$ cat config.mk
export PLATFORM = ihp-sg13g2
export DESIGN_NAME = freq_word_uart_tx
export DESIGN_NICKNAME = d
export VERILOG_FILES = /design/src/rtl/dds_pkg.sv /design/src/rtl/uart_tx_byte.sv /design/src/rtl/freq_word_uart_tx.sv
export SDC_FILE = /design/constraint.sdc
export NUM_CORES = 1
export LEC_CHECK = 0
export BUFFER_PORTS_ARGS = -buffer_cell sg13g2_buf_2
export CORE_MARGIN = 22
export CORE_UTILIZATION = 38
export CTS_CLUSTER_DIAMETER = 40
export DETAILED_ROUTE_END_ITERATION = 7
export HOLD_SLACK_MARGIN = 0.15
export RECOVER_POWER = 25
export SLEW_MARGIN = 20
export SYNTH_ARGS = -nofsm -noshare
export SYNTH_HDL_FRONTEND = slang
export SYNTH_SLANG_ARGS = --single-unit
$ cat constraint.sdc
create_clock -name clk -period 3.52 [get_ports clk]
set_input_delay 0.176 -clock clk [delete_from_list [all_inputs] [get_ports clk]]
set_output_delay 0.176 -clock clk [all_outputs]
set_load 0.03 [all_outputs]
$ cat src/rtl/dds_pkg.sv
// dds_pkg: constants shared by the DDS tuning-word UART link.
//   - tx state encoding (ST_IDLE, ST_START, ST_DATA, ST_STOP, ST_GAP)
//   - DDS_WORD_W / DDS_WORD_BYTES: tuning word geometry
//   - DDS_CLKS_PER_BIT: default baud divider (100 MHz / 115200)
//   - word_xor(): XOR of all word bytes, used for the checksum frame
//     when FREQ_TX_CHECKSUM_EN is defined.
package dds_pkg;

  localparam int DDS_WORD_W       = 32;
  localparam int DDS_WORD_BYTES   = 4;
  localparam int DDS_CLKS_PER_BIT = 868;

  typedef logic [2:0] tx_state_t;

  localparam logic [2:0] ST_IDLE  = 3'd0;
  localparam logic [2:0] ST_START = 3'd1;
  localparam logic [2:0] ST_DATA  = 3'd2;
  localparam logic [2:0] ST_STOP  = 3'd3;
  localparam logic [2:0] ST_GAP   = 3'd4;

  function automatic logic [7:0] word_xor(input logic [DDS_WORD_W-1:0] w);
    logic [7:0] x;
    x = '0;
    for (int i = 0; i < DDS_WORD_BYTES; i++) begin
      x = x ^ w[i*8 +: 8];
    end
    return x;
  endfunction

endpackage

$ cat src/rtl/uart_tx_byte.sv
// uart_tx_byte: single 8N1 byte serialiser (start bit, 8 data bits LSB
// first, stop bit), each bit CLKS_PER_BIT cycles.
// Ports:
//   clk, rst      clock, synchronous active-low reset
//   start         load data_in and begin a byte (taken in IDLE or in the
//                 final stop cycle, so bytes can be chained with no gap)
//   data_in[7:0]  byte to send
//   short_stop    end the stop bit one cycle early in the state machine;
//                 the caller's output register supplies the last cycle
//   line          unregistered serial level for this cycle
//   busy          a byte is in flight
//   done          high in the final cycle of the stop bit
//
// state    | meaning
// ST_IDLE  | line high, waiting for start
// ST_START | start bit (line low)
// ST_DATA  | data bits, shreg_q[0] on the line
// ST_STOP  | stop bit (line high)
module uart_tx_byte
  import dds_pkg::*;
#(
  parameter int CLKS_PER_BIT = DDS_CLKS_PER_BIT
) (
  input  logic       clk,
  input  logic       rst,
  input  logic       start,
  input  logic [7:0] data_in,
  input  logic       short_stop,
  output logic       line,
  output logic       busy,
  output logic       done
);

  localparam int BAUD_W = $clog2(CLKS_PER_BIT);
  localparam logic [BAUD_W-1:0] BAUD_LAST  = BAUD_W'(CLKS_PER_BIT - 1);
  localparam logic [BAUD_W-1:0] BAUD_SHORT = BAUD_W'(CLKS_PER_BIT - 2);

  tx_state_t         state_q, state_d;
  logic [BAUD_W-1:0] baud_q, baud_d;
  logic [2:0]        bit_q, bit_d;
  logic [7:0]        shreg_q, shreg_d;
  logic              short_q, short_d;
  logic              bit_end;
  logic              stop_end;

  always_comb begin
    bit_end  = (baud_q == BAUD_LAST);
    stop_end = (state_q == ST_STOP) &&
               (baud_q == (short_q ? BAUD_SHORT : BAUD_LAST));

    state_d = state_q;
    baud_d  = baud_q + 1'b1;
    bit_d   = bit_q;
    shreg_d = shreg_q;
    short_d = short_q;

    case (state_q)
      ST_IDLE: baud_d = '0;
      ST_START: begin
        if (bit_end) begin
          state_d = ST_DATA;
          baud_d  = '0;
          bit_d   = '0;
        end
      end
      ST_DATA: begin
        if (bit_end) begin
          baud_d  = '0;
          shreg_d = {1'b0, shreg_q[7:1]};
          bit_d   = bit_q + 3'd1;
          if (bit_q == 3'd7) state_d = ST_STOP;
        end
      end
      ST_STOP: begin
        if (stop_end) begin
          state_d = ST_IDLE;
          baud_d  = '0;
        end
      end
      default: begin
        state_d = ST_IDLE;
        baud_d  = '0;
      end
    endcase

    if (start && ((state_q == ST_IDLE) || stop_end)) begin
      state_d = ST_START;
      baud_d  = '0;
      shreg_d = data_in;
      short_d = short_stop;
    end
  end

  always_ff @(posedge clk) begin
    if (!rst) begin
      state_q <= ST_IDLE;
      baud_q  <= '0;
      bit_q   <= '0;
      shreg_q <= '0;
      short_q <= 1'b0;
    end else begin
      state_q <= state_d;
      baud_q  <= baud_d;
      bit_q   <= bit_d;
      shreg_q <= shreg_d;
      short_q <= short_d;
    end
  end

  assign line = (state_q == ST_START) ? 1'b0 :
                (state_q == ST_DATA)  ? shreg_q[0] : 1'b1;
  assign busy = (state_q != ST_IDLE);
  assign done = stop_end;

endmodule

$ cat src/rtl/freq_word_uart_tx.sv
// freq_word_uart_tx: sends a 32-bit DDS tuning word as NUM_BYTES 8N1
// frames, byte 0 (word[7:0]) first, with GAP_BITS idle bit periods
// between bytes. One word per word_valid/word_ready handshake.
// Ports:
//   clk, rst       clock, synchronous active-low reset
//   word_in[31:0]  tuning word, latched on accept
//   word_valid     word_in valid; ignored while word_ready=0
//   word_ready     idle, a word can be accepted
//   tx             registered serial output, idle high
//   busy           ~word_ready
//   done           one-cycle pulse as the word's last stop bit completes
// Optional feature macro: FREQ_TX_CHECKSUM_EN -- appends one frame with
// the XOR of the word bytes after the last word byte.
//
// state    | meaning
// ST_IDLE  | waiting for a word; also the final stop-bit cycle of a word
// ST_START | a byte is in flight in uart_tx_byte (start/data/stop)
// ST_GAP   | idle-high spacing between two bytes of one word
module freq_word_uart_tx
  import dds_pkg::*;
#(
  parameter int CLKS_PER_BIT = DDS_CLKS_PER_BIT,
  parameter int GAP_BITS     = 0,
  parameter int NUM_BYTES    = DDS_WORD_BYTES
) (
  input  logic                  clk,
  input  logic                  rst,
  input  logic [DDS_WORD_W-1:0] word_in,
  input  logic                  word_valid,
  output logic                  word_ready,
  output logic                  tx,
  output logic                  busy,
  output logic                  done
);

`ifdef FREQ_TX_CHECKSUM_EN
  localparam int TOTAL_BYTES = NUM_BYTES + 1;
`else
  localparam int TOTAL_BYTES = NUM_BYTES;
`endif
  localparam int GAP_CLKS = GAP_BITS * CLKS_PER_BIT;
  localparam int GAP_W    = (GAP_CLKS > 1) ? $clog2(GAP_CLKS) : 1;
  localparam logic [GAP_W-1:0] GAP_LAST = GAP_W'((GAP_CLKS > 0) ? GAP_CLKS - 1 : 0);
  localparam logic [2:0] LAST_IDX = 3'(TOTAL_BYTES - 1);

  tx_state_t             state_q, state_d;
  logic [2:0]            idx_q, idx_d;     // bytes handed to the serialiser
  logic [DDS_WORD_W-9:0] rest_q, rest_d;   // word bytes not yet handed over
  logic [GAP_W-1:0]      gap_q, gap_d;
  logic                  done_q, done_d;
  logic                  tx_q, tx_d;
`ifdef FREQ_TX_CHECKSUM_EN
  logic [7:0]            csum_q, csum_d;
`endif

  logic       byte_start;
  logic [7:0] byte_data;
  logic       byte_short;
  logic       byte_line;
  logic       byte_busy;
  logic       byte_done;

  uart_tx_byte #(
    .CLKS_PER_BIT(CLKS_PER_BIT)
  ) u_byte (
    .clk       (clk),
    .rst       (rst),
    .start     (byte_start),
    .data_in   (byte_data),
    .short_stop(byte_short),
    .line      (byte_line),
    .busy      (byte_busy),
    .done      (byte_done)
  );

  always_comb begin
    state_d    = state_q;
    idx_d      = idx_q;
    rest_d     = rest_q;
    gap_d      = gap_q;
    done_d     = 1'b0;
    byte_start = 1'b0;
    byte_data  = rest_q[7:0];
    // The last byte ends its stop bit one cycle early in the FSM: that
    // cycle is spent in ST_IDLE (done, word_ready) while tx_q still shows
    // stop, so a word accepted then starts with no idle cycle on the pin.
    byte_short = (idx_q == LAST_IDX);
`ifdef FREQ_TX_CHECKSUM_EN
    csum_d = csum_q;
    if (idx_q >= 3'(NUM_BYTES)) byte_data = csum_q;
`endif

    case (state_q)
      ST_IDLE: begin
        if (word_valid) begin
          state_d    = ST_START;
          byte_start = 1'b1;
          byte_data  = word_in[7:0];
          byte_short = (LAST_IDX == 3'd0);
          idx_d      = 3'd1;
          rest_d     = word_in[DDS_WORD_W-1:8];
`ifdef FREQ_TX_CHECKSUM_EN
          csum_d     = word_xor(word_in);
`endif
        end
      end
      ST_START: begin
        if (byte_done) begin
          if (idx_q == 3'(TOTAL_BYTES)) begin
            state_d = ST_IDLE;
            done_d  = 1'b1;
          end else if (GAP_CLKS == 0) begin
            byte_start = 1'b1;
            idx_d      = idx_q + 3'd1;
            rest_d     = rest_q >> 8;
          end else begin
            state_d = ST_GAP;
            gap_d   = '0;
          end
        end
      end
      ST_GAP: begin
        if (gap_q == GAP_LAST) begin
          state_d    = ST_START;
          byte_start = 1'b1;
          idx_d      = idx_q + 3'd1;
          rest_d     = rest_q >> 8;
        end else begin
          gap_d = gap_q + 1'b1;
        end
      end
      default: state_d = ST_IDLE;
    endcase

    tx_d = byte_busy ? byte_line : 1'b1;
  end

  always_ff @(posedge clk) begin
    if (!rst) begin
      state_q <= ST_IDLE;
      idx_q   <= '0;
      rest_q  <= '0;
      gap_q   <= '0;
      done_q  <= 1'b0;
      tx_q    <= 1'b1;
`ifdef FREQ_TX_CHECKSUM_EN
      csum_q  <= '0;
`endif
    end else begin
      state_q <= state_d;
      idx_q   <= idx_d;
      rest_q  <= rest_d;
      gap_q   <= gap_d;
      done_q  <= done_d;
      tx_q    <= tx_d;
`ifdef FREQ_TX_CHECKSUM_EN
      csum_q  <= csum_d;
`endif
    end
  end

  assign word_ready = (state_q == ST_IDLE);
  assign busy       = ~word_ready;
  assign done       = done_q;
  assign tx         = tx_q;

endmodule

==> results.md, run 1 <==
| Stage | Quantity | Value |
|:---|:---|:---|
| detailed routing | Drt wl/cell | 21.3 um |
| outcome | Result of the run | completed |
| global routing | GRT Resource Usage Total | 0.0503 |
| sta | Actual slew at the worst max-slew pin | 0.376 ns |
| floorplanning | Die height | 162 um |
| floorplanning | Number of tap cells inserted | 0 |
| final layout | Fraction of final layout cells sized beyond drive strength 1 | 0.103 |
| detailed routing | Routed Wire Length | 9.29 mm |
| clock network | Longest Clk Path Bufs | 2 |
| synth | Largest area contributor in the netlist | dfrbpq_1 |
| synth | Number of distinct library cells after synthesis | 31 |
| setup path | Worst EP arrival | 1.78 ns |
| clock network | CTS clock-pin slew for the worst setup and hold paths | 0.05 ns |
| floorplanning | Initial Util | 0.395 |
| global routing | First-pass GRT wire length | 15.3 mm |
| synth | Leading cell types by total area after synthesis | dfrbpq_1 (50%), nor2_1 (5.4%), a221oi_1 (4.4%) |
| clock network | Clock root cell | buf_4 |
| setup path | Capturing point of the worst reg2reg path | rest_q[10] |
| clock network | Clock insertion delay at the later pin of the skew report | 0.24 ns |
| pwr | Static leakage power | 463 nW |
| detailed routing | 1st-iter DRT viols | 104 |
| worst hold path | Hold wc startpoint | word_valid |
| sta | Normalized max-slew margin | 0.850 |
| worst hold path | Worst hold endpoint | state_q[0] |
| worst hold path | Hold crit path type | input port to register |
| final layout | Net total in the final layout | 471 |
| detailed routing | Via-per-instance ratio | 5.62 |
| sta | RSZ-0062 raised after global routing | no |
| place | Cell count after placement | 415 |
| setup path | Required time of the critical path | 3.62 ns |
| floorplanning | Die X-Extent | 162 um |
| pwr | Maximum VDD drop | 2110 uV |
| setup path | Critical path's largest stage delay | 0.37 ns |
| global routing | Via count of the first global-routing pass | 2610 |
| detailed routing | Routed Antenna Nets | 0 |
| sta | Final setup violation count | 0 |
| global routing | Antenna violations before repair | 0 |
| setup path | CP Capture Type | register |
| setup path | Setup slack of the worst register-to-register path | 1.84 ns |
| pwr | PwrDens | 214 nW/um2 |
| run | Number of maximum-capacitance violations | 0 |
| worst hold path | WHS Path Cells | 3 |
| setup path | Cell Chain, Critical Path | nand2b_1 > nor4_1 > nand4_1 > buf_1 > nand2_2 > buf_1 > nor2_1 > nor3_1 |
| synth | Warnings from Yosys | 1 |
| floorplanning | Die Footprint | 26200 um2 |
| setup path | Largest driver fanout on the critical path | 8 |
| clock network | Number of H-tree levels | 3 |
| setup path | Setup CP Type | register to register |
| sta | Final number of hold-violating endpoints | 0 |
| global routing | Largest net degree at the start of global routing | 9 |
| floorplanning | I/O Pins | 39 |
| final layout | Fill cell instance count of the final layout | 819 |
| synth | Number of synthesized register bits | 54 |
| setup path | Slowest cell on the critical path | nand4_1 |
| setup path | Most prevalent standard cell on the critical path | buf_1 |
| place | Post-DP HPWL | 7.20 mm |
| detailed routing | Remaining DRCs | 0 |
| global routing | Grt total ovfl | 0 |
| final layout | Count of placed standard cells in the final layout, fillers left out | 436 |
| setup path | Cell depth of the worst flop-to-flop path | 8 |
| detailed routing | Number of vias after detailed routing | 2450 |
| sta | Post-route clock period utilization | 0.478 |
| sta | Maximum achievable frequency | 0.595 GHz |
| clock network | Clk sinks | 54 |
| synth | Gate count of the mapped netlist | 320 |
| final layout | Diodes inserted | 0 |
| setup path | Reg-to-reg startpoint | u_byte.baud_q[2] |
| clock network | CTS Buf Count | 9 |
| clock network | CTS tree | done |
| sta | Clock period minus final worst setup slack | 1.68 ns |
| sta | Number of max-fanout violations in the final report | 0 |
| floorplanning | Row cnt | 30 |
| synth | Area share of the largest cell type after synthesis | 0.502 |
| synth | Sequential-to-total area share from yosys stat | 0.502 |
| place | Placer Congestion | 0.519 |
| synth | Mean area per synthesized cell | 16.5 um2 |
| floorplanning | Area of the core | 13300 um2 |
| final layout | Synthesis-to-finish area growth | 18.7% |
| setup path | Startpoint class of the critical path | register |
| final layout | Final core occ | 0.469 |
| sta | Final count of pins violating max slew | 0 |
| sta | Final total negative setup slack | 0 ns |
| sta | Skew final | 0.00766 ns |
| place | IO buf count | 38 |
| detailed routing | Router iterations before antenna repair | 6 |
| synth | Synthesized cell area | 5270 um2 |
## per-stage QoR
stage / hold slack (ns) / area, um2 / power [mW] / worst slack (ns)
floorplan: 0.274 / 5660 / 1.06 / 2.12
global placement: 0.284 / 5980 / 1.11 / 1.98
detailed placement: 0.288 / 5980 / 1.11 / 1.90
CTS: 0.155 / 6280 / 1.35 / 1.87
global route: 0.164 / 6260 / 1.40 / 1.63
finish: 0.164 / 6260 / 1.34 / 1.84
## repair_timing
action | 4_1_cts | 5_1_grt
setup buffers | 0 | 0
gates resized for setup | 0 | 0
endpoints found under the setup margin | 0 | 0
hold buffers | 10 | 0
endpoints found under the hold margin | 11 | 0
## metal layers
layer   track usage  routed length, um  part of all wire  up-vias
Metal2        0.122               4930              0.53     1074
Metal1            -                  -                 -     1347
Metal4            0                118             0.013        0
Metal5            0                  0                 0        -
Metal3       0.0835               4240              0.46       29
## final cells by class
class	instances	area, um2	area share
clock buffers	9	131	0.0209
multi-input cells	236	2350	0.376
clock inverters	2	10.9	0.00174
repair buffers	75	697	0.111
flip-flops and latches	54	2650	0.423
tie cells	54	392	0.0626
inverters	6	32.7	0.00522
## where the power goes
group          switching [mW]  internal [mW]  total, mW
clock network           0.130         0.0961      0.227
logic                   0.114         0.0795      0.194
registers              0.0267          0.890      0.917
total                   0.271           1.07       1.34
## how the worst max path moves through the flow
stage	depth (start not counted)	start	endpoint	slack [ns]
after floorplan	8	state_q[0]	u_byte.shreg_q[0]	2.12
after global placement	8	u_byte.baud_q[0]	rest_q[11]	1.98
after detailed placement	8	u_byte.baud_q[0]	rest_q[10]	1.90
after CTS	8	u_byte.baud_q[0]	rest_q[11]	1.87
after global routing	8	u_byte.baud_q[5]	rest_q[11]	1.63
final	8	u_byte.baud_q[2]	rest_q[10]	1.84
## sequential cells by signal, summed over array words and instances (netlist names)
signal,cells
rest_q,24
u_byte.baud_q,10
u_byte.shreg_q,8
idx_q,3
u_byte.bit_q,3
u_byte.state_q,2
done,1
state_q,1
tx,1
u_byte.short_q,1
## worst max-delay path: cells and delay by family (launching register included)
kind	cells	cell delay, ns
AND/OR/NAND/NOR	6	0.93
flip-flops	1	0.22
buffers and inverters	2	0.39
## cell usage after synthesis (all sizes together)
cell type / instances
nor3: 24
mux2: 12
a22oi: 6
and4: 4
or2: 2
and2: 4
nor4: 1
o21ai: 13
inv: 6
nand2: 27
or4: 1
xor2: 7
a21oi: 25
buf: 23
tiehi: 1
nand2b: 5
a21o: 1
dfrbpq: 54
nand4: 2
nand3: 20
and3: 3
xnor2: 4
nor2: 39
nor2b: 18
a221oi: 16
nand3b: 2
## placed cells by master, fill, tap and decap left out
master / count
buf_1: 31
o21ai_1: 13
nor3_1: 24
nand2b_1: 5
and4_1: 4
buf_4: 9
a21oi_1: 24
mux2_1: 12
a221oi_1: 16
inv_1: 8
nand4_1: 2
nor2_1: 39
nor4_1: 1
and3_1: 3
nand3_1: 20
dlygate4sd3_1: 10
or4_1: 1
buf_2: 34
nand3b_1: 2
xnor2_1: 4
or2_1: 2
a21oi_2: 1
nand2_2: 1
a22oi_1: 6
xor2_1: 7
and2_1: 4
nand2_1: 26
dfrbpq_1: 54
a21o_1: 1
tiehi: 54
nor2b_1: 18
## logic make-up after synthesis
family / synth area share
simple gates: 0.252
compound gates: 0.125
other cells: 0.00138
xor+xnor: 0.0303
mux: 0.0413
flops: 0.502
buf+inv: 0.0482
No activity file was read; power rests on OpenSTA's default activity.
==> run 2, diff against run 1 <==
- clock period: 3.52 -> 1.7 ns (I/O delays scaled with it)
==> run 2 against run 1 <==
  * Clock power rose by 100%
  * Power rose by 110%
  * Setup slack got worse by 1.6 ns
  * Wire length rose by 2.5%
  * Design area rose by 6.4%
  * Non-clock buffer count rose by 26
  * Global-route usage barely moved
  * Combinational power rose by 120%
  * Register-to-register slack got worse by 1.6 ns
  * Clock-buffer cell count did not move
==> results.md, run 2 (synthesis results as in run 1) <==
| Stage | Quantity | Value |
|:---|:---|:---|
| outcome | Result of the run | completed |
| global routing | Grt Metal3 use | 0.0824 |
| floorplanning | Die height | 162 um |
| floorplanning | I/O Pins | 39 |
| place | IO buf count | 38 |
| sta | Normalized max-slew margin | 0.912 |
| sta | Post-route clock period utilization | 0.875 |
| global routing | Grt total ovfl | 0 |
| final layout | Leading cell types in the layout, fill and taps excluded | dfrbpq_1 (54), tiehi (54), nor2_1 (39) |
| global routing | Largest net degree at the start of global routing | 9 |
| clock network | CTS clock-pin slew for the worst setup and hold paths | 0.05 ns |
| detailed routing | Drt wl/cell | 20.6 um |
| setup path | Worst EP arrival | 1.60 ns |
| pwr | Maximum VDD drop | 2500 uV |
| run | Number of maximum-capacitance violations | 0 |
| floorplanning | Area of the core | 13300 um2 |
| sta | Skew final | 0.00336 ns |
| global routing | Global routing usage on Metal2 | 0.126 |
| clock network | Clock root cell | buf_4 |
| pwr | Static leakage power | 443 nW |
| final layout | Top Registers | rest_q (24), u_byte.baud_q (10), u_byte.shreg_q (8) |
| final layout | Final core occ | 0.499 |
| floorplanning | Die Footprint | 26200 um2 |
| final layout | Total area of multi-input combinational cells | 2360 um2 |
| global routing | GRT Resource Usage Total | 0.0508 |
| detailed routing | Router iterations before antenna repair | 4 |
| floorplanning | Initial Util | 0.395 |
| final layout | Sequential Area | 2650 um2 |
| place | Post-DP HPWL | 7.23 mm |
| floorplanning | Row cnt | 30 |
| clock network | Clk sinks | 54 |
| detailed routing | Via-per-instance ratio | 5.38 |
| detailed routing | Routed Wire Length | 9.52 mm |
| detailed routing | Number of vias after detailed routing | 2486 |
| sta | Post-layout worst setup margin | 0.213 ns |
| global routing | Grt peak-use layer | Metal2 |
| clock network | Number of H-tree levels | 3 |
| worst hold path | Hold crit path type | input port to register |
| global routing | Antenna violations before repair | 0 |
| global routing | Metal4 usage | 0 |
| global routing | First-pass GRT wire length | 15.5 mm |
| sta | Actual slew at the worst max-slew pin | 0.221 ns |
| sta | Final count of pins violating max slew | 0 |
| sta | RSZ-0062 raised after global routing | no |
| place | Placer Congestion | 0.515 |
| clock network | CTS Buf Count | 9 |
| detailed routing | Remaining DRCs | 0 |
| final layout | Biggest register | rest_q |
| clock network | CTS tree | done |
| final layout | Fraction of final layout cells sized beyond drive strength 1 | 0.0996 |
| worst hold path | WHS Path Cells | 4 |
| floorplanning | Die X-Extent | 162 um |
| sta | Final total negative setup slack | 0 ns |
| setup path | Largest driver fanout on the critical path | 8 |
| sta | Clock period minus final worst setup slack | 1.49 ns |
| setup path | CP Capture Type | register |
| sta | Maximum achievable frequency | 0.672 GHz |
| floorplanning | Number of tap cells inserted | 0 |
| sta | Final setup violation count | 0 |
| final layout | Flip-flop count of the largest register, all copies and words added | 24 |
| sta | Number of max-fanout violations in the final report | 0 |
| final layout | Synthesis-to-finish area growth | 26.3% |
| sta | Final number of hold-violating endpoints | 0 |
| place | Pre-CTS WS | 0.240 ns |
| final layout | Fill cell instance count of the final layout | 807 |
| clock network | Longest Clk Path Bufs | 2 |
| pwr | PwrDens | 419 nW/um2 |
| detailed routing | Routed Antenna Nets | 0 |
| detailed routing | 1st-iter DRT viols | 70 |
| global routing | Via count of the first global-routing pass | 2640 |
| clock network | Clock insertion delay at the later pin of the skew report | 0.23 ns |
| setup path | Setup CP Type | register to register |
| final layout | Net total in the final layout | 497 |
| setup path | Startpoint class of the critical path | register |
| final layout | Diodes inserted | 0 |
| setup path | Cell depth of the worst flop-to-flop path | 7 |
| setup path | Required time of the critical path | 1.81 ns |
## run 2: path summary, 6_finish.rpt
path | slack (ns) | startpoint | to
max reg2reg | 0.21 | u_byte.baud_q[0] | rest_q[9]
min | 0.19 | word_in[3] | u_byte.shreg_q[3]
max | 0.21 | u_byte.baud_q[0] | rest_q[9]
min reg2reg | 0.30 | rest_q[21] | rest_q[21]
## run 2: worst max-delay path: stages, from the launching register on
cell      delay (ns)
dfrbpq_1        0.27
xor2_1          0.16
and4_1          0.20
nand4_1         0.19
buf_1           0.17
buf_1           0.16
a221oi_1        0.17
nor3_1          0.06
## run 2: timing repair
action,4_1_cts,5_1_grt
hold endpoints to repair,34,0
gates resized for setup,0,0
hold buffers,32,0
setup buffers,0,0
## run 2: area by class of cell
cell class	instances	share of cell area
clock buffer	9	0.0196
clock inverter	2	0.00163
inverter	6	0.00490
multi-input combinational	236	0.355
sequential	54	0.397
tie	54	0.0589
timing repair buffer	101	0.163
## run 2: metrics by stage
stage / hold WS [ns] / std cells / power, mW / cell area [um2]
after global routing: 0.175 / 462 / 2.91 / 6660
after floorplan: 0.203 / 373 / 2.20 / 5660
after global placement: 0.274 / 419 / 2.31 / 6010
final: 0.188 / 462 / 2.79 / 6660
after detailed placement: 0.276 / 419 / 2.31 / 6010
after CTS: 0.180 / 462 / 2.82 / 6670
## run 2: power breakdown
group	total (mW)	switching (mW)	internal [mW]
sequential	1.90	0.0550	1.84
clock	0.460	0.261	0.199
combinational	0.434	0.238	0.196
total	2.79	0.554	2.24
## run 2: per-layer routing
layer / share of wire / wire length [um]
Metal5: 0 / 0
Metal4: 0.0057 / 54
Metal3: 0.43 / 4130
Metal2: 0.56 / 5340
==> run 3, diff against run 2 <==
- ABC_AREA: unset -> 1
- SLEW_MARGIN: 20 -> 5
==> run 3 against run 2 <==
  * First-iteration DRC count up 14%
  * Register-to-register slack worse by 0.04 ns
  * Non-clock buffer count down 8
  * Global-route usage up 0.073 points
  * Clock skew up 0.0018 ns
  * Utilization down 0.67 points
==> results.md, run 3 <==
| Stage | Quantity | Value |
|:---|:---|:---|
| pwr | Sequential Power Share | 0.677 |
| sta | Final total negative setup slack | 0 ns |
| setup path | Required time of the critical path | 1.81 ns |
| synth | Gate count of the mapped netlist | 333 |
| pwr | Power share of the combinational group | 0.156 |
| setup path | Cell Chain, Critical Path | xnor2_1 > nor2_1 > nand2_1 > nand2_1 > nand2_2 > nand3_1 > nand2b_2 > nor2_2 |
| synth | Largest area contributor in the netlist | dfrbpq_1 |
| floorplanning | Die height | 160 um |
| synth | Leading post-synthesis cells by instance count | dfrbpq_1 (54), a21oi_1 (49), nor2_1 (48) |
| global routing | Via count of the first global-routing pass | 2639 |
| global routing | Largest net degree at the start of global routing | 9 |
| final layout | Fraction of final layout cells sized beyond drive strength 1 | 0.120 |
| setup path | Worst EP arrival | 1.63 ns |
| synth | Most frequent cell after synthesis | dfrbpq_1 |
| sta | Clock period minus final worst setup slack | 1.52 ns |
| pwr | Maximum VDD drop | 7730 uV |
| floorplanning | I/O Pins | 39 |
| worst hold path | WHS Path Cells | 5 |
| clock network | Clk sinks | 54 |
| clock network | CTS clock-pin slew for the worst setup and hold paths | 0.05 ns |
| floorplanning | Number of tap cells inserted | 0 |
| clock network | CTS Buf Count | 9 |
| setup path | Slowest cell on the critical path | nand2_1 |
| sta | Maximum achievable frequency | 0.656 GHz |
| detailed routing | Routed Antenna Nets | 0 |
| setup path | Setup CP Type | register to register |
| synth | Number of synthesized register bits | 54 |
| clock network | CTS tree | done |
| detailed routing | Drt wl/cell | 19.4 um |
| place | IO buf count | 38 |
| sta | Skew final | 0.00520 ns |
| worst hold path | Worst hold endpoint | u_byte.shreg_q[7] |
| clock network | Longest Clk Path Bufs | 2 |
| synth | Number of distinct library cells after synthesis | 30 |
| floorplanning | Die X-Extent | 160 um |
| setup path | Startpoint class of the critical path | register |
| pwr | Clock network fraction of design power | 0.167 |
| sta | Normalized max-slew margin | 0.900 |
| worst hold path | Hold crit path type | input port to register |
| pwr | P_sw | 0.567 mW |
| synth | Mean area per synthesized cell | 15.3 um2 |
| clock network | Number of H-tree levels | 3 |
| final layout | Diodes inserted | 0 |
| global routing | GRT Resource Usage Total | 0.0515 |
| worst hold path | Hold wc startpoint | word_in[7] |
| synth | Post-synthesis simple-gate area fraction | 0.234 |
| detailed routing | 1st-iter DRT viols | 80 |
| clock network | Post-cts sizing count | 0 |
| sta | Final number of hold-violating endpoints | 0 |
| setup path | Capturing point of the worst reg2reg path | u_byte.baud_q[9] |
| final layout | Top Registers | rest_q (24), u_byte.baud_q (10), u_byte.shreg_q (8) |
| synth | Most used flip-flop cell after synthesis | dfrbpq_1 |
| detailed routing | Router iterations before antenna repair | 4 |
| pwr | Cell internal pwr | 2.22 mW |
| sta | Actual slew at the worst max-slew pin | 0.250 ns |
| synth | Post-synthesis compound-gate area fraction | 0.163 |
| place | Post-DP HPWL | 7.21 mm |
| synth | Sequential-to-total area share from yosys stat | 0.521 |
| pwr | Static leakage power | 441 nW |
| setup path | Most prevalent standard cell on the critical path | nand2_1 |
| synth | Warnings from Yosys | 1 |
| sta | Final setup violation count | 0 |
| setup path | CP Capture Type | register |
| floorplanning | Area of the core | 13100 um2 |
| floorplanning | Row cnt | 30 |
| global routing | Antenna violations before repair | 0 |
| pwr | PwrDens | 433 nW/um2 |
| global routing | First-pass GRT wire length | 15.3 mm |
| final layout | Leading cell types in the layout, fill and taps excluded | dfrbpq_1 (54), tiehi (54), a21oi_1 (49) |
| final layout | Fill cell instance count of the final layout | 779 |
| clock network | Post-CTS Setup Inserts | 0 |
| clock network | Clock insertion delay at the later pin of the skew report | 0.23 ns |
| sta | RSZ-0062 raised after global routing | no |
| sta | Post-route clock period utilization | 0.896 |
| clock network | Clock root cell | buf_4 |
| synth | Leading cell types by total area after synthesis | dfrbpq_1 (52%), a21oi_1 (8.8%), nor2_1 (6.9%) |
| place | Placer Congestion | 0.535 |
| sta | Number of max-fanout violations in the final report | 0 |
| detailed routing | Number of vias after detailed routing | 2432 |
| synth | Area share of the largest cell type after synthesis | 0.521 |
| setup path | Critical path's largest stage delay | 0.24 ns |
| setup path | Setup slack of the worst register-to-register path | 0.18 ns |
| final layout | Biggest register | rest_q |
| detailed routing | Via-per-instance ratio | 5.13 |
| final layout | Flip-flop count of the largest register, all copies and words added | 24 |
| detailed routing | Routed Wire Length | 9.20 mm |
| setup path | Reg-to-reg startpoint | u_byte.baud_q[0] |
| place | Cell count after placement | 437 |
| detailed routing | Remaining DRCs | 0 |
| final layout | Count of placed standard cells in the final layout, fillers left out | 474 |
| setup path | Cell depth of the worst flop-to-flop path | 8 |
| floorplanning | Initial Util | 0.389 |
| synth | Synthesized cell area | 5080 um2 |
| setup path | Largest driver fanout on the critical path | 8 |
| outcome | Result of the run | completed |
| run | Number of maximum-capacitance violations | 0 |
| synth | Main combinational cell family by area after synthesis | simple AND/OR/NAND/NOR gates |
| sta | Final count of pins violating max slew | 0 |
| pwr | Switching Fraction | 0.204 |
| synth | Xor-xnor portion of the synthesized cell area | 0.0143 |
| global routing | Grt total ovfl | 0 |
| synth | Fraction of synthesized area in multiplexers | 0.0107 |
| final layout | Net total in the final layout | 509 |
| final layout | Synthesis-to-finish area growth | 26.7% |
| floorplanning | Die Footprint | 25500 um2 |
## run 3: final cells by class
type	count	area, um2	area share
timing repair buffer	93	971	0.151
sequential	54	2650	0.411
tie	54	392	0.0609
clock inverter	2	10.9	0.00169
clock buffer	9	131	0.0203
multi-input combinational	237	2140	0.332
inverter	25	147	0.0228
## run 3: worst max-delay path by stage
stage,slack (ns),cells past startpoint,from,to
2_1_floorplan,0.49,7,state_q[0],u_byte.baud_q[2]
3_3_place_gp,0.35,7,state_q[0],u_byte.baud_q[9]
3_5_place_dp,0.31,11,u_byte.baud_q[5],u_byte.shreg_q[6]
4_1_cts,0.28,11,u_byte.baud_q[5],u_byte.shreg_q[6]
5_1_grt,0.05,11,u_byte.baud_q[8],u_byte.shreg_q[6]
6_report,0.18,8,u_byte.baud_q[0],u_byte.baud_q[9]
## run 3: critical path: cells and delay by family, from the launching register on
family | cells | cell delay [ns]
DFF | 1 | 0.23
and+or+nand+nor | 7 | 1.06
xor gates and xnor gates | 1 | 0.11
## run 3: through the flow
stage          hold WS (ns)  power [mW]  utilization  cell area (um2)  setup WS [ns]
2_1_floorplan         0.217        2.19            -             5460          0.487
3_3_place_gp          0.281        2.30        0.450             5880          0.351
3_5_place_dp          0.286        2.31        0.450             5880          0.309
4_1_cts               0.151        2.81        0.492             6430          0.275
5_1_grt               0.158        2.91        0.493             6440         0.0525
6_report              0.165        2.79        0.493             6440          0.176
## run 3: power groups by stage
stage,sequential [mW],combinational [mW],clock [mW]
floorplan,1.91,0.287,0
global placement,1.91,0.397,0
detailed placement,1.91,0.399,0
CTS,1.88,0.436,0.493
global route,1.89,0.486,0.535
finish,1.89,0.436,0.465
## run 3: what timing repair did
action,CTS,global route
hold buffers,25,1
hold endpoints to repair,30,1
endpoints found under the setup margin,0,0
## run 3: logic make-up after synthesis
kind of cell	Yosys count
AOI/OAI and AO/OA	88
xor gates and xnor gates	5
buffers and inverters	41
DFF	54
muxes	3
other	1
and+or+nand+nor	141
## run 3: routing by layer
layer,part of all wire,vias to the layer above,global-route usage,wire length [um]
Metal5,0,-,0,0
Metal4,0.011,0,0,105
Metal3,0.46,12,0.0880,4270
Metal2,0.53,1040,0.122,4830
Metal1,-,1380,-,-
